`src/rtl/kernel_launcher.sv`:
```
// kernel_launcher: control stage around an HLS kernel's start/done interface.
//
// Issues a single-cycle start pulse, waits for the kernel's done pulse (or a
// timeout), measures run latency in cycles and presents each run result
// downstream over a valid/ready handshake.
//
// Ports:
//   clock          - single system clock
//   reset          - synchronous, active-high reset
//   launch         - level request to run the kernel (sampled in IDLE/HOLD only)
//   kernel_start   - one-cycle start pulse to the kernel
//   kernel_done    - one-cycle done pulse from the kernel
//   kernel_return  - kernel return value, valid only with kernel_done
//   result         - captured return value (0 on timeout)
//   result_cycles  - latency of the captured run
//   result_timeout - 1 when the run was aborted by timeout
//   result_valid   - result fields valid (HOLD)
//   result_ready   - downstream accepts the result
//   busy           - high in START, WAIT or HOLD
//   run_count      - completed runs (done or timeout), wraps
//   stray_done     - sticky: kernel_done seen outside WAIT, cleared by reset
module kernel_launcher #(
  parameter int unsigned RET_W          = 32,
  parameter int unsigned CNT_W          = 32,
  parameter int unsigned TIMEOUT_CYCLES = 1000000,
  parameter bit          AUTO_RELAUNCH  = 1'b0
) (
  input  logic             clock,
  input  logic             reset,
  input  logic             launch,
  output logic             kernel_start,
  input  logic             kernel_done,
  input  logic [RET_W-1:0] kernel_return,
  output logic [RET_W-1:0] result,
  output logic [CNT_W-1:0] result_cycles,
  output logic             result_timeout,
  output logic             result_valid,
  input  logic             result_ready,
  output logic             busy,
  output logic [CNT_W-1:0] run_count,
  output logic             stray_done
);

  localparam logic [1:0] StIdle  = 2'd0;
  localparam logic [1:0] StStart = 2'd1;
  localparam logic [1:0] StWait  = 2'd2;
  localparam logic [1:0] StHold  = 2'd3;

  localparam logic [CNT_W-1:0] CntMax = '1;
  localparam logic [CNT_W-1:0] TimeoutVal = CNT_W'(TIMEOUT_CYCLES);

  // A timeout wider than the counter can never be reached: the counter
  // saturates at all-ones first, so treat it as disabled rather than letting
  // the truncated value fire early.
  localparam bit TimeoutFits = ((64'(TIMEOUT_CYCLES) >> CNT_W) == 64'd0);
  localparam bit TimeoutEn   = (TIMEOUT_CYCLES != 0) && TimeoutFits;

  logic [1:0]       state_q, state_d;
  logic [CNT_W-1:0] cnt_q, cnt_d;
  logic [RET_W-1:0] result_q, result_d;
  logic [CNT_W-1:0] cycles_q, cycles_d;
  logic             timeout_q, timeout_d;
  logic [CNT_W-1:0] run_count_q, run_count_d;
  logic             stray_q, stray_d;
  logic             armed_q, armed_d;

  logic [CNT_W-1:0] cnt_inc;
  logic             timeout_hit;

  // Saturating count of WAIT cycles including the current one.
  assign cnt_inc     = (cnt_q == CntMax) ? CntMax : cnt_q + 1'b1;
  assign timeout_hit = TimeoutEn && (cnt_inc == TimeoutVal);

  always_comb begin
    state_d     = state_q;
    cnt_d       = cnt_q;
    result_d    = result_q;
    cycles_d    = cycles_q;
    timeout_d   = timeout_q;
    run_count_d = run_count_q;
    armed_d     = armed_q;
    // Any done outside WAIT is stray; it never touches state or result.
    stray_d     = stray_q | (kernel_done && (state_q != StWait));

    unique case (state_q)
      StIdle: begin
        if (launch) begin
          armed_d = 1'b1;
        end
        // Auto relaunch only kicks in once a first explicit launch was seen.
        if (launch || (AUTO_RELAUNCH && armed_q)) begin
          state_d = StStart;
        end
      end
      StStart: begin
        cnt_d   = '0;
        state_d = StWait;
      end
      StWait: begin
        // Done has priority over a timeout landing in the same cycle.
        if (kernel_done) begin
          result_d    = kernel_return;
          cycles_d    = cnt_inc;
          timeout_d   = 1'b0;
          run_count_d = run_count_q + 1'b1;
          state_d     = StHold;
        end else if (timeout_hit) begin
          result_d    = '0;
          cycles_d    = TimeoutVal;
          timeout_d   = 1'b1;
          run_count_d = run_count_q + 1'b1;
          state_d     = StHold;
        end else begin
          cnt_d = cnt_inc;
        end
      end
      StHold: begin
        if (result_ready) begin
          state_d = (launch || AUTO_RELAUNCH) ? StStart : StIdle;
        end
      end
      default: begin
        state_d = StIdle;
      end
    endcase
  end

  always_ff @(posedge clock) begin
    if (reset) begin
      state_q     <= StIdle;
      cnt_q       <= '0;
      result_q    <= '0;
      cycles_q    <= '0;
      timeout_q   <= 1'b0;
      run_count_q <= '0;
      stray_q     <= 1'b0;
      armed_q     <= 1'b0;
    end else begin
      state_q     <= state_d;
      cnt_q       <= cnt_d;
      result_q    <= result_d;
      cycles_q    <= cycles_d;
      timeout_q   <= timeout_d;
      run_count_q <= run_count_d;
      stray_q     <= stray_d;
      armed_q     <= armed_d;
    end
  end

  assign kernel_start   = (state_q == StStart);
  assign result_valid   = (state_q == StHold);
  assign busy           = (state_q != StIdle);
  assign result         = result_q;
  assign result_cycles  = cycles_q;
  assign result_timeout = timeout_q;
  assign run_count      = run_count_q;
  assign stray_done     = stray_q;

endmodule

```
`config.mk`:
```
export PLATFORM = ihp-sg13g2
export DESIGN_NAME = kernel_launcher
export DESIGN_NICKNAME = d
export VERILOG_FILES = /design/src/rtl/kernel_launcher.sv
export SDC_FILE = /design/constraint.sdc
export NUM_CORES = 1
export LEC_CHECK = 0
export BUFFER_PORTS_ARGS = -buffer_cell sg13g2_buf_2
export CAP_MARGIN = 15
export CORE_MARGIN = 20
export CORE_UTILIZATION = 35
export DETAILED_ROUTE_END_ITERATION = 10
export PLACE_DENSITY = 0.59
export SYNTH_ARGS = -nofsm -noshare
export SYNTH_HDL_FRONTEND = slang
export SYNTH_SLANG_ARGS = --single-unit
```
`constraint.sdc`:
```
create_clock -name clock -period 2.3 [get_ports clock]
set_clock_uncertainty 0.05 [all_clocks]
set_input_delay 0.23 -clock clock [delete_from_list [all_inputs] [get_ports clock]]
set_output_delay 0.23 -clock clock [all_outputs]
set_load 0.005 [all_outputs]
```
==> flow_summary.json, run 1 <==
{
  "status": "finished with violations",
  "violations": "max-fanout violations",
  "clk_latency_ns": 0.37,
  "root_buffer": "buf_8",
  "grt_pass1_vias": 7321,
  "area_growth_pct": 30.4,
  "p_leak_uw": 1.36,
  "crit_buf_inv": 5,
  "dieArea_mm2": 0.0568,
  "first_iter_violations": 334,
  "wirelength_metal2_um": 16900,
  "cp_cell_sequence": "buf_1 -> nand4_1 -> buf_1 -> or2_1 -> a21oi_1 -> nor3_1 -> nand3_1 -> buf_2 -> buf_1 -> buf_2 -> nand3_1 -> a21oi_1",
  "filler_cell_count": 2301,
  "finalSetupTns_ns": 0,
  "synth_seq_cells": 132,
  "tap_cells": 0,
  "synth_seq_area_share": 0.470,
  "intPower_uw": 5330,
  "final_cell_mix": "146 x buf_2, 132 x dfrbpq_1, 132 x tiehi, 116 x a21oi_1, 102 x nand3_1",
  "yosys.area.top_type": "dfrbpq_1",
  "drive_gt1_frac": 0.163,
  "hpwlAfterDp_um": 24100,
  "wl_metal3_um": 14100,
  "routed-via-count": 6942,
  "p_seq_frac": 0.499,
  "p_comb_frac": 0.042,
  "multi_input_area_mm2": 0.00625,
  "htree_levels": 5,
  "viasPerCell": 5.54,
  "synth_comb_area_leader": "simple AND/OR/NAND/NOR gates",
  "reg2reg_from": "cnt_q[1]",
  "grt_start_max_net_pins": 17,
  "rr_endpoint": "result[29]",
  "die_x_um": 238,
  "syn-instance-count": 892,
  "rsz0062_at_grt": "no",
  "slew_headroom": 0.862,
  "cp_slowest_stage_delay_ns": 0.21,
  "reg2regPathDepth": 12,
  "final_max_slew_viol_count": 0,
  "critPathCaptureType": "flip-flop",
  "finalSetupViolCount": 0,
  "fanout_violations": 1,
  "critPathRequiredTime_ns": 2.47,
  "layout.nets": 1289,
  "netSwitchingPower_uw": 1030,
  "synthMuxAreaShare": 0.0474,
  "rows": 51,
  "cpMostUsedCell": "buf_1",
  "numPortBuffers": 137,
  "synth_area_leaders": "dfrbpq_1 47%, a21oi_1 7.6%, nand3_1 6.7%",
  "avgSynthCellArea_um2": 15.4,
  "gp_congestion": 0.554,
  "min_path_type": "in2reg",
  "core_area_mm2": 0.0381,
  "wl_metal4_um": 511,
  "regToRegSetupSlack_ns": 0.20,
  "postRouteAntennaNets": 0,
  "synth-xor-area-share": 0.0274,
  "finalHoldViolations": 0,
  "yosys.area_share.simple": 0.244,
  "worstPathArrival_ns": 2.27,
  "worst-setup-path-type": "reg2reg",
  "worst_slew_pin_slew_ns": 0.345,
  "cpMaxStageDelayCell": "dfrbpq_1",
  "p_per_area_mw_per_mm2": 354,
  "synth-compound-area-share": 0.133,
  "synth_warnings": 1,
  "ir_worst_vdd_mv": 12.4,
  "cts.sinks": 132,
  "layout.area.seq_mm2": 0.00647,
  "clk_path_buf_depth": 3,
  "drcViolationCount": 0,
  "worstHoldStart": "kernel_return[30]",
  "path_delay_family": "buffers and inverters",
  "grt_use_total": 0.0734,
  "cts.clk_slew.worst_paths_ns": 0.03,
  "wl_per_cell_um": 25.2,
  "final_common_cell": "buf_2",
  "switching_share": 0.162,
  "tritoncts": "built",
  "power_uw": 6360,
  "crit_fanout": 8,
  "antenna_found_initial": 0,
  "first_pass_iters": 4,
  "grt_pass1_wl_um": 49200,
  "fmax_mhz": 476,
  "diodes": 0,
  "drv_cap": 0,
  "die_h_um": 238,
  "fin_crit_ns": 2.10,
  "synth.top_cell.area_share": 0.470,
  "start_util": 0.361,
  "io_pins": 138,
  "timing.final.crit_share": 0.913,
  "netlist_area_mm2": 0.0138,
  "overflow": 0,
  "cp-start-kind": "flip-flop",
  "drt-total-wl_um": 31600,
  "ys_types": 31,
  "p_clk_frac": 0.459,
  "min_to": "result[30]",
  "hold_depth": 3,
  "cts_made_buffers": 49
}
## per-stage QoR
step           std cells  utilization  instance area [um2]  worst slack (ns)  hold slack, ns
2_1_floorplan       1023            -                14700             0.494           0.219
3_3_place_gp        1167        0.416                15900             0.251           0.237
3_5_place_dp        1167        0.416                15900             0.203           0.244
4_1_cts             1253        0.470                17900             0.169         0.00302
5_1_grt             1254        0.471                18000            0.0142         0.00651
6_report            1254        0.471                18000             0.200          0.0132
## what timing repair did
item | CTS | global route
endpoints found under the hold margin | 33 | 0
endpoints found under the setup margin | 0 | 29
gates resized for setup | 0 | 4
setup buffers | 0 | 1
hold buffers | 33 | 0
## worst register-to-register path, stage delays in order, from the launching register on
cell and delay [ns]:
dfrbpq_1 0.21, buf_1 0.13, nand4_1 0.20, buf_1 0.17, or2_1 0.18, a21oi_1 0.15
nor3_1 0.07, nand3_1 0.05, buf_2 0.15, buf_1 0.19, buf_2 0.16, nand3_1 0.10
a21oi_1 0.13
## layer usage
layer	up-vias	part of all wire	track usage
Metal3	81	0.45	0.121
Metal1	3773	-	-
Metal5	-	0	0
Metal4	0	0.016	0
Metal2	3088	0.54	0.178
## cell families after synthesis
family,Yosys count
compound gates,192
xor+xnor,26
buf+inv,129
flops,132
mux,36
other cells,1
simple gates,376
## synthesized netlist by cell type
cell type and n:
dfrbpq_1 132, inv_1 29, xnor2_1 18, nand3_1 102
nand2_1 74, tiehi 1, nand2b_1 8, nor2b_1 32
nor3_1 11, buf_8 6, o21ai_1 56, nand4_1 25
and3_1 5, or3_1 3, xor2_1 8, buf_2 26
mux2_1 36, and2_1 30, a22oi_1 2, nor2_1 62
nor4_1 7, a21oi_1 116, nor4_2 4, or2_1 3
a221oi_1 11, buf_1 62, a21o_1 6, or4_1 2
a21oi_2 1, and4_1 8, buf_4 6
## flip-flops by register name (all words and copies together), names as in the netlist
| name | flops |
|---|---|
| cnt_q | 32 |
| result | 32 |
| result_cycles | 32 |
| run_count | 32 |
| state_q | 2 |
| result_timeout | 1 |
| stray_done | 1 |
## worst max-delay path by stage
| stage | start | endpoint | slack (ns) | depth (start not counted) |
|---|---|---|---|---|
| 2_1_floorplan | cnt_q[11] | cnt_q[30] | 0.49 | 11 |
| 3_3_place_gp | cnt_q[9] | result[23] | 0.25 | 11 |
| 3_5_place_dp | cnt_q[2] | run_count[31] | 0.20 | 10 |
| 4_1_cts | cnt_q[2] | result[23] | 0.17 | 11 |
| 5_1_grt | cnt_q[2] | result[29] | 0.01 | 11 |
| 6_report | cnt_q[1] | result[29] | 0.20 | 12 |
## final cells by class
type,count,share of cell area
Sequential cell,132,0.360
Multi-Input combinational cell,630,0.348
Timing Repair Buffer,278,0.145
Clock buffer,49,0.0838
Tie cell,132,0.0533
Inverter,29,0.00879
Clock inverter,4,0.00121
## power by group through the flow
stage	Sequential (uW)	Clock, uW	Combinational, uW
floorplan	3190	0	130
global placement	3200	0	227
detailed placement	3200	0	229
CTS	3170	2970	265
global route	3170	3080	300
finish	3170	2920	266
No activity file was read; power rests on OpenSTA's default activity.
==> run 2: changes to the inputs <==
--- a/config.mk
+++ b/config.mk
@@ -7,10 +7,11 @@
 export LEC_CHECK = 0
 export BUFFER_PORTS_ARGS = -buffer_cell sg13g2_buf_2
 export CAP_MARGIN = 15
+export CORE_ASPECT_RATIO = 1.2
 export CORE_MARGIN = 20
-export CORE_UTILIZATION = 35
+export CORE_UTILIZATION = 57
 export DETAILED_ROUTE_END_ITERATION = 10
-export PLACE_DENSITY = 0.59
+export PLACE_DENSITY = 0.87
 export SYNTH_ARGS = -nofsm -noshare
 export SYNTH_HDL_FRONTEND = slang
 export SYNTH_SLANG_ARGS = --single-unit
==> run 2 against run 1 <==
The run still ends with max-fanout violations unresolved. Worst setup slack got worse by 0.10 ns. Total power barely moved. Clock-buffer cell count did not move. Critical path type unchanged. Final area fell by 0.32%. Register-to-register slack worse by 0.10 ns. Sequential cell count is the same. Sequential power hardly changed.
==> flow_summary.json, run 2 (same netlist as run 1, synthesis figures left out) <==
{
  "final_max_slew_viol_count": 0,
  "final_cell_mix": "143 x buf_2, 132 x dfrbpq_1, 132 x tiehi, 116 x a21oi_1, 102 x nand3_1",
  "diodes": 0,
  "grt_pass1_vias": 7296,
  "wl_per_cell_um": 25.7,
  "fanout_violations": 1,
  "crit_buf_inv": 2,
  "path_delay_family": "simple AND/OR/NAND/NOR gates",
  "io_pins": 138,
  "cpMostUsedCell": "nand3_1",
  "multi_input_area_mm2": 0.00623,
  "cp_cell_sequence": "nand3_1 -> or4_1 -> or3_1 -> a22oi_1 -> nand3_1 -> buf_8 -> buf_1 -> a21oi_1 -> mux2_1",
  "tritoncts": "built",
  "gp_congestion": 0.548,
  "grt_pass1_wl_um": 50200,
  "cp-start-kind": "flip-flop",
  "die_h_um": 210,
  "violations": "max-fanout violations",
  "htree_levels": 5,
  "root_buffer": "buf_8",
  "filler_cell_count": 978,
  "routed-via-count": 7630,
  "min_path_type": "in2reg",
  "drcViolationCount": 0,
  "tap_cells": 0,
  "ir_worst_vdd_mv": 9.33,
  "overflow": 0,
  "layout_setup_ws_ns": 0.0992,
  "cts.clk_slew.worst_paths_ns": 0.02,
  "worst_slew_pin_slew_ns": 0.344,
  "cts.sinks": 132,
  "reg2regPathDepth": 9,
  "first_pass_iters": 5,
  "p_per_area_mw_per_mm2": 355,
  "drive_gt1_frac": 0.161,
  "clk_latency_ns": 0.37,
  "status": "finished with violations",
  "finalHoldViolations": 0,
  "drv_cap": 0,
  "cpMaxStageDelayCell": "or4_1",
  "timing.final.crit_share": 0.957,
  "finalSetupViolCount": 0,
  "place_ws_ns": 0.106,
  "slew_headroom": 0.863,
  "layout.area.seq_mm2": 0.00647,
  "clk_path_buf_depth": 3,
  "rows": 44,
  "holdWs_ns": 0.00524,
  "worstPathArrival_ns": 2.39,
  "cts_made_buffers": 49,
  "critPathCaptureType": "flip-flop",
  "final_common_cell": "buf_2",
  "cp_slowest_stage_delay_ns": 0.34,
  "p_leak_uw": 0.483,
  "first_iter_violations": 473,
  "hold_depth": 3,
  "dieArea_mm2": 0.0382,
  "hpwlAfterDp_um": 23100,
  "worst-setup-path-type": "reg2reg",
  "grt_use_total": 0.111,
  "area_growth_pct": 30.0,
  "fmax_mhz": 454,
  "start_util": 0.585,
  "grt_start_max_net_pins": 17,
  "layout.nets": 1285,
  "postRouteAntennaNets": 0,
  "die_x_um": 182,
  "critPathRequiredTime_ns": 2.49,
  "crit_cells": 9,
  "drt-total-wl_um": 32200,
  "numPortBuffers": 137,
  "viasPerCell": 6.10,
  "antenna_found_initial": 0,
  "crit_fanout": 8,
  "fin_crit_ns": 2.20,
  "core_area_mm2": 0.0236
}
-- run 2: metrics by stage --
stage / util / TNS [ns] / power, uW / instances / area [um2]
finish: 0.760 / 0 / 6350 / 1250 / 17900
floorplan: - / 0 / 3320 / 1023 / 14700
CTS: 0.758 / 0 / 6350 / 1245 / 17800
global route: 0.760 / -0.0118 / 6510 / 1250 / 17900
global placement: 0.672 / 0 / 3410 / 1162 / 15800
detailed placement: 0.672 / 0 / 3420 / 1162 / 15800
-- run 2: report_power, final --
part / total [uW] / internal [uW] / switching [uW]
sequential: 3170 / 3160 / 15.8
clock: 2910 / 2060 / 849
combinational: 266 / 103 / 163
total: 6350 / 5320 / 1030
-- run 2: worst paths after layout --
path | slack, ns | from | end
worst max-delay path | 0.1 | cnt_q[4] | run_count[29]
worst max register to register | 0.1 | cnt_q[4] | run_count[29]
worst min-delay path | 0.005 | kernel_return[26] | result[26]
worst min register to register | 0.23 | stray_done | stray_done
-- run 2: per-layer routing --
layer | up-vias | track usage | wire [um]
Metal1 | 3755 | - | -
Metal2 | 3498 | 0.317 | 17700
Metal3 | 373 | 0.145 | 12300
Metal4 | 4 | 0.00420 | 2110
Metal5 | - | 0 | 7
-- run 2: layout make-up --
cell class              count  share of cell area
clock buffers              49              0.0840
clock inverters             4             0.00122
inverters                  29             0.00882
multi-input cells         630               0.348
flip-flops and latches    132               0.361
tie cells                 132              0.0535
repair buffers            274               0.143
-- run 2: what timing repair did --
item                       in CTS  in global routing
setup buffers                   0                  4
hold buffers                   30                  1
setup endpoints to repair       0                 28
hold endpoints to repair       30                  1
resized for setup               0                  1
-- run 2: tightest hold or removal path, cell delays in order --
cell     delay, ns
buf_2         0.06
nand2_1       0.03
a21oi_1       0.05
